--- src/rtl/sfifo_param.sv ---
// rtl/sfifo_param.sv - single-clock parametrised FIFO with std/fwft read modes
// SFIFO_ERR_FLAGS_EN compiles in the overflow/underflow pulse logic.
module sfifo_param #(
  parameter int    DATA_WIDTH        = 16,
  parameter int    DEPTH             = 32,
  parameter string READ_MODE         = "std",
  parameter int    PROG_FULL_THRESH  = DEPTH - 2,
  parameter int    PROG_EMPTY_THRESH = 2
) (
  input  logic                     clk,
  input  logic                     rst_n,
  input  logic [DATA_WIDTH-1:0]    din,
  input  logic                     wr_en,
  input  logic                     rd_en,
  output logic [DATA_WIDTH-1:0]    dout,
  output logic                     valid,
  output logic                     full,
  output logic                     empty,
  output logic                     prog_full,
  output logic                     prog_empty,
  output logic [$clog2(DEPTH):0]   data_count,
  output logic                     overflow,
  output logic                     underflow
);

  localparam int           AW        = $clog2(DEPTH);
  localparam bit           FWFT      = (READ_MODE == "fwft");
  localparam logic [AW:0]  CNT_ONE   = (AW + 1)'(1);
  localparam logic [AW:0]  CNT_FULL  = (AW + 1)'(DEPTH);
  localparam logic [AW:0]  CNT_PF    = (AW + 1)'(PROG_FULL_THRESH);
  localparam logic [AW:0]  CNT_PE    = (AW + 1)'(PROG_EMPTY_THRESH);

  logic [DATA_WIDTH-1:0] mem [DEPTH];
  logic [AW:0]           wr_ptr;
  logic [AW:0]           rd_ptr;
  logic [AW:0]           count_next;
  logic                  wr_acc;
  logic                  rd_acc;
  logic                  load;
  logic                  valid_next;

  // In fwft mode the dout register is a prefetch stage fed from memory;
  // in std mode it is loaded only by an accepted read.
  always_comb begin
    wr_acc     = wr_en && !full;
    rd_acc     = FWFT ? (rd_en && valid) : (rd_en && !empty);
    load       = FWFT ? ((!valid || rd_acc) && (wr_ptr != rd_ptr)) : rd_acc;
    valid_next = FWFT ? (load || (valid && !rd_acc)) : rd_acc;
    count_next = data_count;
    case ({wr_acc, rd_acc})
      2'b10:   count_next = data_count + CNT_ONE;
      2'b01:   count_next = data_count - CNT_ONE;
      default: count_next = data_count;
    endcase
  end

  always_ff @(posedge clk) begin
    if (wr_acc) begin
      mem[wr_ptr[AW-1:0]] <= din;
    end
  end

  always_ff @(posedge clk or negedge rst_n) begin
    if (!rst_n) begin
      wr_ptr     <= '0;
      rd_ptr     <= '0;
      data_count <= '0;
      dout       <= '0;
      valid      <= 1'b0;
      full       <= 1'b0;
      empty      <= 1'b1;
      prog_full  <= 1'b0;
      prog_empty <= 1'b1;
    end else begin
      if (wr_acc) begin
        wr_ptr <= wr_ptr + CNT_ONE;
      end
      if (load) begin
        rd_ptr <= rd_ptr + CNT_ONE;
        dout   <= mem[rd_ptr[AW-1:0]];
      end
      data_count <= count_next;
      valid      <= valid_next;
      full       <= (count_next == CNT_FULL);
      prog_full  <= (count_next >= CNT_PF);
      prog_empty <= (count_next <= CNT_PE);
      empty      <= FWFT ? !valid_next : (count_next == '0);
    end
  end

`ifdef SFIFO_ERR_FLAGS_EN
  always_ff @(posedge clk or negedge rst_n) begin
    if (!rst_n) begin
      overflow  <= 1'b0;
      underflow <= 1'b0;
    end else begin
      overflow  <= wr_en && !wr_acc;
      underflow <= rd_en && !rd_acc;
    end
  end
`else
  assign overflow  = 1'b0;
  assign underflow = 1'b0;
`endif

endmodule

--- config.mk ---
export PLATFORM = ihp-sg13g2
export DESIGN_NAME = sfifo_param
export DESIGN_NICKNAME = d
export VERILOG_FILES = /design/src/rtl/sfifo_param.sv
export SDC_FILE = /design/constraint.sdc
export NUM_CORES = 1
export LEC_CHECK = 0
export BUFFER_PORTS_ARGS = -buffer_cell sg13g2_buf_4
export CORE_MARGIN = 25
export CORE_UTILIZATION = 55
export DETAILED_ROUTE_END_ITERATION = 12
export PLACE_DENSITY = 0.86
export RECOVER_POWER = 25
export SLEW_MARGIN = 20
export SYNTH_ARGS = -nofsm -noshare
export SYNTH_HDL_FRONTEND = slang
export SYNTH_SLANG_ARGS = --single-unit
--- constraint.sdc ---
create_clock -name clk -period 1.35 [get_ports clk]
set_input_delay 0.27 -clock clk [delete_from_list [all_inputs] [get_ports clk]]
set_output_delay 0.27 -clock clk [all_outputs]
set_load 0.005 [all_outputs]
==> impl_metrics.py, run 1 <==
metrics = {
    "clock_network": {
        "insertion_delay_ns": 0.32,
        "numCtsBuffers": 86,
        "cts_buffer_depth": 3,
        "hold_buffers": 0,
        "root_buffer": "buf_16",
        "path_clk_slew_ns": 0.03,
        "cts_sinks": 549,
        "cts_tree": "done",
        "h-tree-depth": 4,
    },
    "worst_hold_path": {
        "hold_path.startpoint": "din[12]",
        "whs_path_depth": 2,
        "holdCritPathClass": "input port to flop",
        "min_to": "mem[19][12]$_DFFE_PP_",
    },
    "global_route": {
        "first_global_vias": 16800,
        "grt_antenna_before_repair": 0,
        "grt_overflow_total": 0,
        "grt_max_degree": 17,
        "grt_pass1_wl_um": 131000,
        "grt.total_usage": 0.0963,
    },
    "yosys": {
        "synthFlopType": "dfrbpq_1",
        "yosysWarnings": 1,
        "ys_seq_elements": 549,
        "syn_inst": 1685,
        "ys_seq_area_frac": 0.575,
        "yosys.cell_types.count": 40,
        "synth_area_leaders": "dfrbpq_1 (58%), mux2_1 (21%), mux4_1 (10%), buf_8 (2.3%), buf_4 (1.6%)",
        "synthesis.area_um2": 46700,
        "syn_avg_cell_area_um2": 27.7,
        "post-synth-top-area-cell": "dfrbpq_1",
        "yosys.area.top_type_share": 0.575,
    },
    "route": {
        "vias_per_cell": 6.28,
        "ant_nets": 0,
        "drcViolationCount": 0,
        "num_vias": 15600,
        "dr.pass1.iters": 5,
        "drt_iter0_drc": 910,
        "avgRoutedWirePerCell_um": 35.9,
        "routed_wl_um": 89500,
    },
    "placement": {
        "io_buffers": 46,
        "dp_cells": 2374,
        "place_area_um2": 52900,
        "place.gp.congestion": 0.482,
        "hpwl_um": 63700,
    },
    "timing": {
        "min_period_ns": 1.38,
        "drv_fanout": 1,
        "max_slew_margin": 0.856,
        "rsz0062_at_grt": "true",
        "setup_violations": 15,
        "fin_worst_skew_ns": 0.00800,
        "tightest_slew_ns": 0.361,
        "final_hold_viol_count": 0,
        "max_freq_mhz": 724,
        "finalCritPeriodShare": 1.02,
        "fin_ws_ns": -0.0320,
        "maxSlewViolCount": 0,
    },
    "critical_path": {
        "cp-start-kind": "flop",
        "endpoint_kind": "flop",
        "path_class": "flop to flop",
        "worstPathArrival_ns": 1.58,
        "crit_fanout": 4,
        "rr_worst_depth": 9,
        "rrSetupSlack_ns": -0.03,
        "worstPathRequired_ns": 1.55,
        "r2r-start": "full$_DFF_PN0_",
        "r2r-end": "mem[6][4]$_DFFE_PP_",
    },
    "status": {
        "status": "complete, but fails checks",
        "violations": "max-fanout violations, negative setup slack",
    },
    "layout": {
        "syn_to_final_growth_pct": 23.9,
        "stdcell_count": 2492,
        "drive_above_1_share": 0.155,
        "diodes": 0,
        "fill_cells": 3144,
        "nNetsFinal": 2502,
        "design_area_um2": 57900,
    },
    "power": {
        "ir_drop_uv": 13400,
        "leakagePower_nw": 2160,
        "p_per_area_nw_per_um2": 1190,
    },
    "run": {
        "drv_cap": 0,
    },
    "die": {
        "dieHeight_um": 342,
        "core.rowCount": 76,
        "start_util": 0.559,
        "pin_count": 49,
        "tap_cells": 0,
        "fp.dieArea_um2": 117000,
        "die_w_um": 342,
        "coreArea_um2": 83600,
    },
}
-- flip-flops by register name, indices dropped and copies added, names as in the netlist --
register and cells:
empty 1, dout 16, mem 512, rd_ptr 5, prog_empty 1, valid 1, prog_full 1, wr_ptr 5
data_count 6, full 1
-- worst max-delay path: stages, from the launching register on --
cell      delay (ns)
dfrbpq_2        0.19
nand2b_2        0.14
nor2_2          0.09
buf_2           0.11
nand2_2         0.10
buf_2           0.14
nor2_2          0.09
buf_2           0.11
buf_2           0.11
mux2_1          0.17
-- per-layer routing --
metal / vias to the layer above / wire, µm / global-route usage
Metal2: 7465 / 50300 / 0.248
Metal4: 4 / 3020 / 0.00290
Metal5: - / 24 / 0
Metal3: 402 / 36100 / 0.145
Metal1: 7777 / - / -
-- per-stage QoR --
step	total power, mW	worst slack [ns]	hold slack, ns	setup TNS (ns)	utilization
2_1_floorplan	47.0	0.0647	0.282	0	-
3_3_place_gp	51.7	-0.141	0.293	-15.68	0.633
3_5_place_dp	52.5	-0.150	0.306	-21.94	0.633
4_1_cts	68.3	-0.0101	0.108	-0.0264	0.687
5_1_grt	71.1	-0.0666	0.119	-4.00	0.693
6_report	69.0	-0.0320	0.169	-0.147	0.693
-- synthesized netlist by cell type (all sizes together), types with 14 or more instances --
library cell  number
a22oi             15
buf              202
dfrbpq           549
mux2             531
mux4             128
nand2             20
nand2b            22
nor2              37
nor4              15
o21ai             53
or2               34
xnor2             14
-- worst max-delay path by stage --
stage                                from                    to  slack (ns)
global route        rd_ptr[0]$_DFFE_PN0P_  dout[14]$_DFFE_PN0P_       -0.07
CTS                        full$_DFF_PN0_  mem[9][10]$_DFFE_PP_       -0.01
global placement                    wr_en   mem[9][0]$_DFFE_PP_       -0.14
detailed placement                  wr_en   mem[5][0]$_DFFE_PP_       -0.15
finish                     full$_DFF_PN0_   mem[6][4]$_DFFE_PP_       -0.03
floorplan                           wr_en  mem[1][10]$_DFFE_PP_        0.06
-- cells by family after synthesis --
family / Yosys count / synth area share
other: 2 / 0.000311
flip-flops: 549 / 0.575
multiplexers: 659 / 0.311
buffers and inverters: 211 / 0.0578
AND/OR/NAND/NOR: 167 / 0.0339
XOR/XNOR: 16 / 0.00497
AO/OA/AOI/OAI: 81 / 0.0170
-- placed cells by master, fill, tap and decap left out, types with 2 or more instances in the layout --
cell / count
a21o_1: 3
mux4_1: 128
nand2b_1: 19
nor3_2: 2
nor2b_2: 3
tiehi: 512
inv_1: 7
nand3b_1: 2
a21oi_1: 6
nand2_1: 15
nand3_1: 9
or2_1: 33
buf_4: 90
buf_2: 59
a22oi_1: 15
nor3_1: 4
xnor2_1: 14
nor2_1: 22
nor2b_1: 4
o21ai_1: 53
nand4_1: 4
mux2_1: 530
dfrbpq_2: 4
nor4_1: 4
nor4_2: 11
nand2_2: 5
xor2_1: 2
a221oi_1: 4
buf_16: 116
dfrbpq_1: 545
buf_1: 160
and2_1: 7
nand2b_2: 3
nor2_2: 15
buf_8: 72
tielo: 2
-- cell type report --
class / instances / area [µm²] / area share
sequential: 549 / 26900 / 0.465
multi-input combinational: 923 / 17200 / 0.298
timing repair buffer: 399 / 5540 / 0.0957
clock buffer: 98 / 4420 / 0.0764
inverter: 9 / 63.5 / 0.00110
tie: 514 / 3730 / 0.0644
-- timing repair --
action / in CTS / in global routing
resized for setup: 7 / 56
setup buffers: 2 / 18
setup endpoints to repair: 25 / 294
pin swaps: 1 / 17
-- power by group --
part	internal (mW)	switching, mW
combinational	11.5	6.76
sequential	32.2	2.98
clock	10.5	5.05
total	54.2	14.8
Note: power is estimated with default switching activity, not from simulation.
==> inputs of run 2 (changes only) <==
--- a/config.mk
+++ b/config.mk
@@ -5,7 +5,7 @@
 export SDC_FILE = /design/constraint.sdc
 export NUM_CORES = 1
 export LEC_CHECK = 0
-export BUFFER_PORTS_ARGS = -buffer_cell sg13g2_buf_4
+export BUFFER_PORTS_ARGS = -buffer_cell sg13g2_buf_1
 export CORE_MARGIN = 25
 export CORE_UTILIZATION = 55
 export DETAILED_ROUTE_END_ITERATION = 12
==> impl_metrics.py, run 2 (synthesis gave the netlist of run 1 again) <==
metrics = {
    "status": {
        "status": "complete, but fails checks",
        "violations": "max-fanout violations, negative setup slack",
    },
    "layout": {
        "multi_input_area_um2": 17200,
        "stdcell_count": 2494,
        "drive_above_1_share": 0.136,
        "seq_area_um2": 26900,
        "diodes": 0,
        "final_core_util": 0.695,
        "fill_cells": 3105,
        "design_area_um2": 58000,
        "largest_reg_flops": 512,
        "syn_to_final_growth_pct": 24.2,
        "final_cell_mix": "dfrbpq_1 (544), mux2_1 (529), tiehi (512)",
        "nNetsFinal": 2504,
        "final_common_cell": "dfrbpq_1",
    },
    "timing": {
        "fin_ws_ns": -0.0781,
        "max_slew_margin": 0.872,
        "rsz0062_at_grt": "true",
        "tightest_slew_ns": 0.320,
        "drv_fanout": 1,
        "tns_ns": -3.53,
        "finalCritPeriodShare": 1.06,
        "setup_violations": 142,
        "max_freq_mhz": 700,
        "min_period_ns": 1.43,
        "final_hold_viol_count": 0,
        "fin_worst_skew_ns": 0.00862,
        "worst_hold_slack_ns": 0.186,
        "maxSlewViolCount": 0,
    },
    "route": {
        "num_vias": 15900,
        "drcViolationCount": 0,
        "avgRoutedWirePerCell_um": 36.6,
        "vias_per_cell": 6.36,
        "dr.pass1.iters": 5,
        "routed_wl_um": 91300,
        "metal2_length_um": 51200,
        "ant_nets": 0,
        "route.metal4.wl_um": 3480,
        "drt_iter0_drc": 909,
        "wl_metal3_um": 36600,
    },
    "power": {
        "intPower_mw": 54.2,
        "ir_drop_uv": 24200,
        "p_comb_frac": 0.268,
        "p_total_mw": 69.2,
        "p_sw_frac": 0.216,
        "leakagePower_nw": 2160,
        "pwr-share-clk": 0.225,
        "p_per_area_nw_per_um2": 1190,
        "seqPwrFrac": 0.507,
        "power.switching_mw": 15.0,
    },
    "clock_network": {
        "path_clk_slew_ns": 0.02,
        "cts_buffer_depth": 3,
        "root_buffer": "buf_16",
        "numCtsBuffers": 86,
        "cts_tree": "done",
        "h-tree-depth": 4,
        "hold_buffers": 0,
        "cts_sinks": 549,
        "insertion_delay_ns": 0.33,
    },
    "critical_path": {
        "path_class": "flop to flop",
        "rr_worst_depth": 9,
        "crit_fanout": 7,
        "r2r-start": "rd_ptr[0]$_DFFE_PN0P_",
        "worstPathRequired_ns": 1.56,
        "crit_start": "rd_ptr[0]$_DFFE_PN0P_",
        "cp-start-kind": "flop",
        "endpoint_kind": "flop",
        "worstPathArrival_ns": 1.64,
    },
    "die": {
        "coreArea_um2": 83600,
        "die_w_um": 342,
        "start_util": 0.559,
        "dieHeight_um": 342,
        "fp.dieArea_um2": 117000,
        "pin_count": 49,
        "core.rowCount": 76,
        "tap_cells": 0,
    },
    "global_route": {
        "first_global_vias": 16800,
        "grt_overflow_total": 0,
        "grt_pass1_wl_um": 134000,
        "grt.total_usage": 0.0990,
        "grt_max_degree": 17,
        "grt_antenna_before_repair": 0,
    },
    "placement": {
        "dp_cells": 2367,
        "place.gp.congestion": 0.482,
        "post-place-ws_ns": -0.487,
        "hpwl_um": 64000,
        "io_buffers": 46,
        "place_area_um2": 52800,
    },
    "worst_hold_path": {
        "hold_path.startpoint": "din[8]",
        "whs_path_depth": 2,
        "holdCritPathClass": "input port to flop",
    },
    "run": {
        "drv_cap": 0,
    },
}
-- run 2: cell count changes in the layout (fill, tap and decap cells not counted), moves of 3 or more --
cell / before / now
nor2_2: 15 / 6
a21oi_1: 6 / 3
nor2b_2: 3 / 0
buf_16: 116 / 131
nor2b_1: 4 / 7
buf_8: 72 / 69
buf_4: 90 / 34
a21oi_2: 0 / 3
nor2_1: 22 / 31
buf_2: 59 / 63
buf_1: 160 / 202
-- run 2: area by class of cell --
type                       count  area share
clock buffer                  98      0.0762
inverter                       9     0.00109
multi-input combinational    923       0.297
sequential                   549       0.464
tie                          514      0.0643
timing repair buffer         401      0.0978
-- run 2: worst paths after layout --
path,to,slack [ns]
max in group asynchronous,dout[12]$_DFFE_PN0P_,0.67
hold reg to reg,dout[8]$_DFFE_PN0P_,0.31
setup / recovery,dout[9]$_DFFE_PN0P_,-0.08
setup reg to reg,dout[9]$_DFFE_PN0P_,-0.08
min in group asynchronous,rd_ptr[1]$_DFFE_PN0P_,0.30
hold / removal,mem[29][8]$_DFFE_PP_,0.19
-- run 2: power by group through the flow --
| stage | logic (mW) | clock network, mW | registers [mW] |
|---|---|---|---|
| 3_5_place_dp | 17.1 | 0 | 35.1 |
| 2_1_floorplan | 13.2 | 0 | 33.8 |
| 4_1_cts | 17.8 | 15.5 | 35.0 |
| 5_1_grt | 19.6 | 16.1 | 35.6 |
| 6_report | 18.5 | 15.6 | 35.1 |
| 3_3_place_gp | 16.7 | 0 | 34.7 |
-- run 2: layer usage --
layer,track usage,vias up,part of all wire
Metal1,-,7792,-
Metal4,0.00431,2,0.038
Metal5,0,-,0.00024
Metal2,0.257,7660,0.56
Metal3,0.146,406,0.40
-- run 2: timing repair --
item | 4_1_cts | 5_1_grt
setup buffers | 9 | 23
resized for setup | 32 | 42
pin swaps | 13 | 22
endpoints found under the setup margin | 34 | 194
-- run 2: critical path, cell delays in order, from the launching register on --
cell      delay [ns]
dfrbpq_2        0.24
buf_16          0.11
buf_16          0.08
buf_16          0.07
buf_16          0.07
buf_16          0.07
mux4_1          0.26
o21ai_1         0.21
nor4_2          0.09
mux2_1          0.11
==> inputs of run 3 (changes only) <==
==> constraint.sdc (replaced) <==
create_clock -name clk -period 1.2 [get_ports clk]
set_input_delay 0.24 -clock clk [delete_from_list [all_inputs] [get_ports clk]]
set_output_delay 0.24 -clock clk [all_outputs]
set_load 0.005 [all_outputs]
==> impl_metrics.py, run 3 (synthesis gave the netlist of run 1 again) <==
metrics = {
    "timing": {
        "max_freq_mhz": 677,
        "maxSlewViolCount": 0,
        "fin_ws_ns": -0.277,
        "min_period_ns": 1.48,
        "rsz0062_at_grt": "true",
        "fin_worst_skew_ns": 0.0152,
        "tightest_slew_ns": 0.346,
        "drv_fanout": 1,
        "finalCritPeriodShare": 1.23,
        "max_slew_margin": 0.862,
        "worst_hold_slack_ns": 0.141,
        "final_hold_viol_count": 0,
        "setup_violations": 515,
        "tns_ns": -64.20,
    },
    "clock_network": {
        "cts_tree": "done",
        "cts_sinks": 549,
        "insertion_delay_ns": 0.34,
        "h-tree-depth": 4,
        "cts_buffer_depth": 3,
        "root_buffer": "buf_16",
        "numCtsBuffers": 86,
        "path_clk_slew_ns": 0.03,
    },
    "layout": {
        "nNetsFinal": 2592,
        "final_cell_mix": "dfrbpq_1 (544), mux2_1 (530), tiehi (512)",
        "design_area_um2": 60500,
        "final_common_cell": "dfrbpq_1",
        "syn_to_final_growth_pct": 29.4,
        "drive_above_1_share": 0.174,
        "largest_reg_flops": 512,
    },
    "power": {
        "p_total_mw": 81.4,
        "p_per_area_nw_per_um2": 1350,
        "leakagePower_nw": 2110,
        "ir_drop_uv": 21100,
    },
    "worst_hold_path": {
        "holdCritPathClass": "input port to flop",
        "min_to": "mem[18][15]$_DFFE_PP_",
        "whs_path_depth": 2,
        "hold_path.startpoint": "din[15]",
    },
    "route": {
        "vias_per_cell": 6.92,
        "routed_wl_um": 111000,
        "ant_nets": 0,
        "drt_iter0_drc": 1671,
        "dr.pass1.iters": 5,
        "num_vias": 17900,
        "avgRoutedWirePerCell_um": 43.1,
        "drcViolationCount": 0,
    },
    "critical_path": {
        "path_class": "flop to flop",
        "cp_common_cell": "buf_2",
        "crit_fanout": 8,
        "endpoint_kind": "flop",
        "r2r-end": "dout[1]$_DFFE_PN0P_",
        "worstPathArrival_ns": 1.69,
        "cp-start-kind": "flop",
        "rrSetupSlack_ns": -0.28,
        "worstPathRequired_ns": 1.41,
        "crit_slowest_cell": "dfrbpq_2",
        "slowest_delay_ns": 0.20,
        "crit_family": "buffers and inverters",
        "rr_worst_depth": 10,
        "r2r-start": "rd_ptr[1]$_DFFE_PN0P_",
        "critical_path_buf_inv_count": 5,
        "crit_path_cell_trace": "buf_8 > buf_2 > buf_16 > mux4_1 > nand2b_1 > o21ai_1 > buf_2 > nor4_2 > buf_2 > mux2_1",
    },
    "global_route": {
        "grt_overflow_total": 0,
        "grt_antenna_before_repair": 1,
        "grt_pass1_wl_um": 145000,
        "grt.total_usage": 0.108,
        "first_global_vias": 17500,
        "grt_max_degree": 17,
    },
    "die": {
        "coreArea_um2": 83600,
        "pin_count": 49,
        "tap_cells": 0,
        "fp.dieArea_um2": 117000,
        "dieHeight_um": 342,
        "start_util": 0.559,
        "core.rowCount": 76,
        "die_w_um": 342,
    },
    "status": {
        "violations": "max-fanout violations, negative setup slack",
        "status": "complete, but fails checks",
    },
    "placement": {
        "place_area_um2": 53000,
        "hpwl_um": 63600,
        "place.gp.congestion": 0.474,
        "io_buffers": 46,
    },
    "run": {
        "drv_cap": 0,
    },
}
run 3: layer usage:
layer	global-route usage	up-vias	wire [µm]
Metal5	0	-	51
Metal1	-	7982	-
Metal2	0.290	8926	61600
Metal3	0.151	965	41300
Metal4	0.00482	8	8490
run 3: final cells by class:
type,instances,area [µm²]
flip-flops and latches,549,26900
fillers,2785,23100
multi-input cells,923,17400
repair buffers,489,7990
clock buffers,98,4420
tie cells,514,3730
inverters,9,67.1
diodes,1,5.44
run 3: per-stage QoR:
| stage | instances | util | setup WS, ns |
|---|---|---|---|
| final | 2583 | 0.724 | -0.277 |
| after CTS | 2554 | 0.706 | -0.200 |
| after floorplan | 2197 | - | -0.0460 |
| after global routing | 2583 | 0.724 | -0.304 |
| after detailed placement | 2416 | 0.635 | -0.638 |
| after global placement | 2415 | 0.635 | -0.233 |
run 3: where the power goes:
part	total, mW	switching [mW]	internal (mW)
Sequential	39.9	3.75	36.2
Combinational	23.6	9.35	14.3
Clock	17.8	6.00	11.8
Total	81.4	19.1	62.3
run 3: worst max-delay path by stage:
| stage | cells after the start | endpoint | slack (ns) | start |
|---|---|---|---|---|
| finish | 10 | dout[1]$_DFFE_PN0P_ | -0.28 | rd_ptr[1]$_DFFE_PN0P_ |
| CTS | 9 | dout[14]$_DFFE_PN0P_ | -0.20 | rd_ptr[0]$_DFFE_PN0P_ |
| global placement | 9 | dout[1]$_DFFE_PN0P_ | -0.23 | rd_ptr[0]$_DFFE_PN0P_ |
| floorplan | 9 | mem[1][10]$_DFFE_PP_ | -0.05 | wr_en |
| global route | 9 | dout[1]$_DFFE_PN0P_ | -0.30 | rd_ptr[0]$_DFFE_PN0P_ |
| detailed placement | 10 | dout[12]$_DFFE_PN0P_ | -0.64 | rd_ptr[0]$_DFFE_PN0P_ |
run 3: repair_timing:
| item | CTS | global route |
|---|---|---|
| hold buffers | 0 | 0 |
| gates resized for setup | 154 | 135 |
| pin swaps | 40 | 46 |
| setup endpoints to repair | 487 | 535 |
| setup buffers | 44 | 37 |
| gates cloned | 0 | 0 |
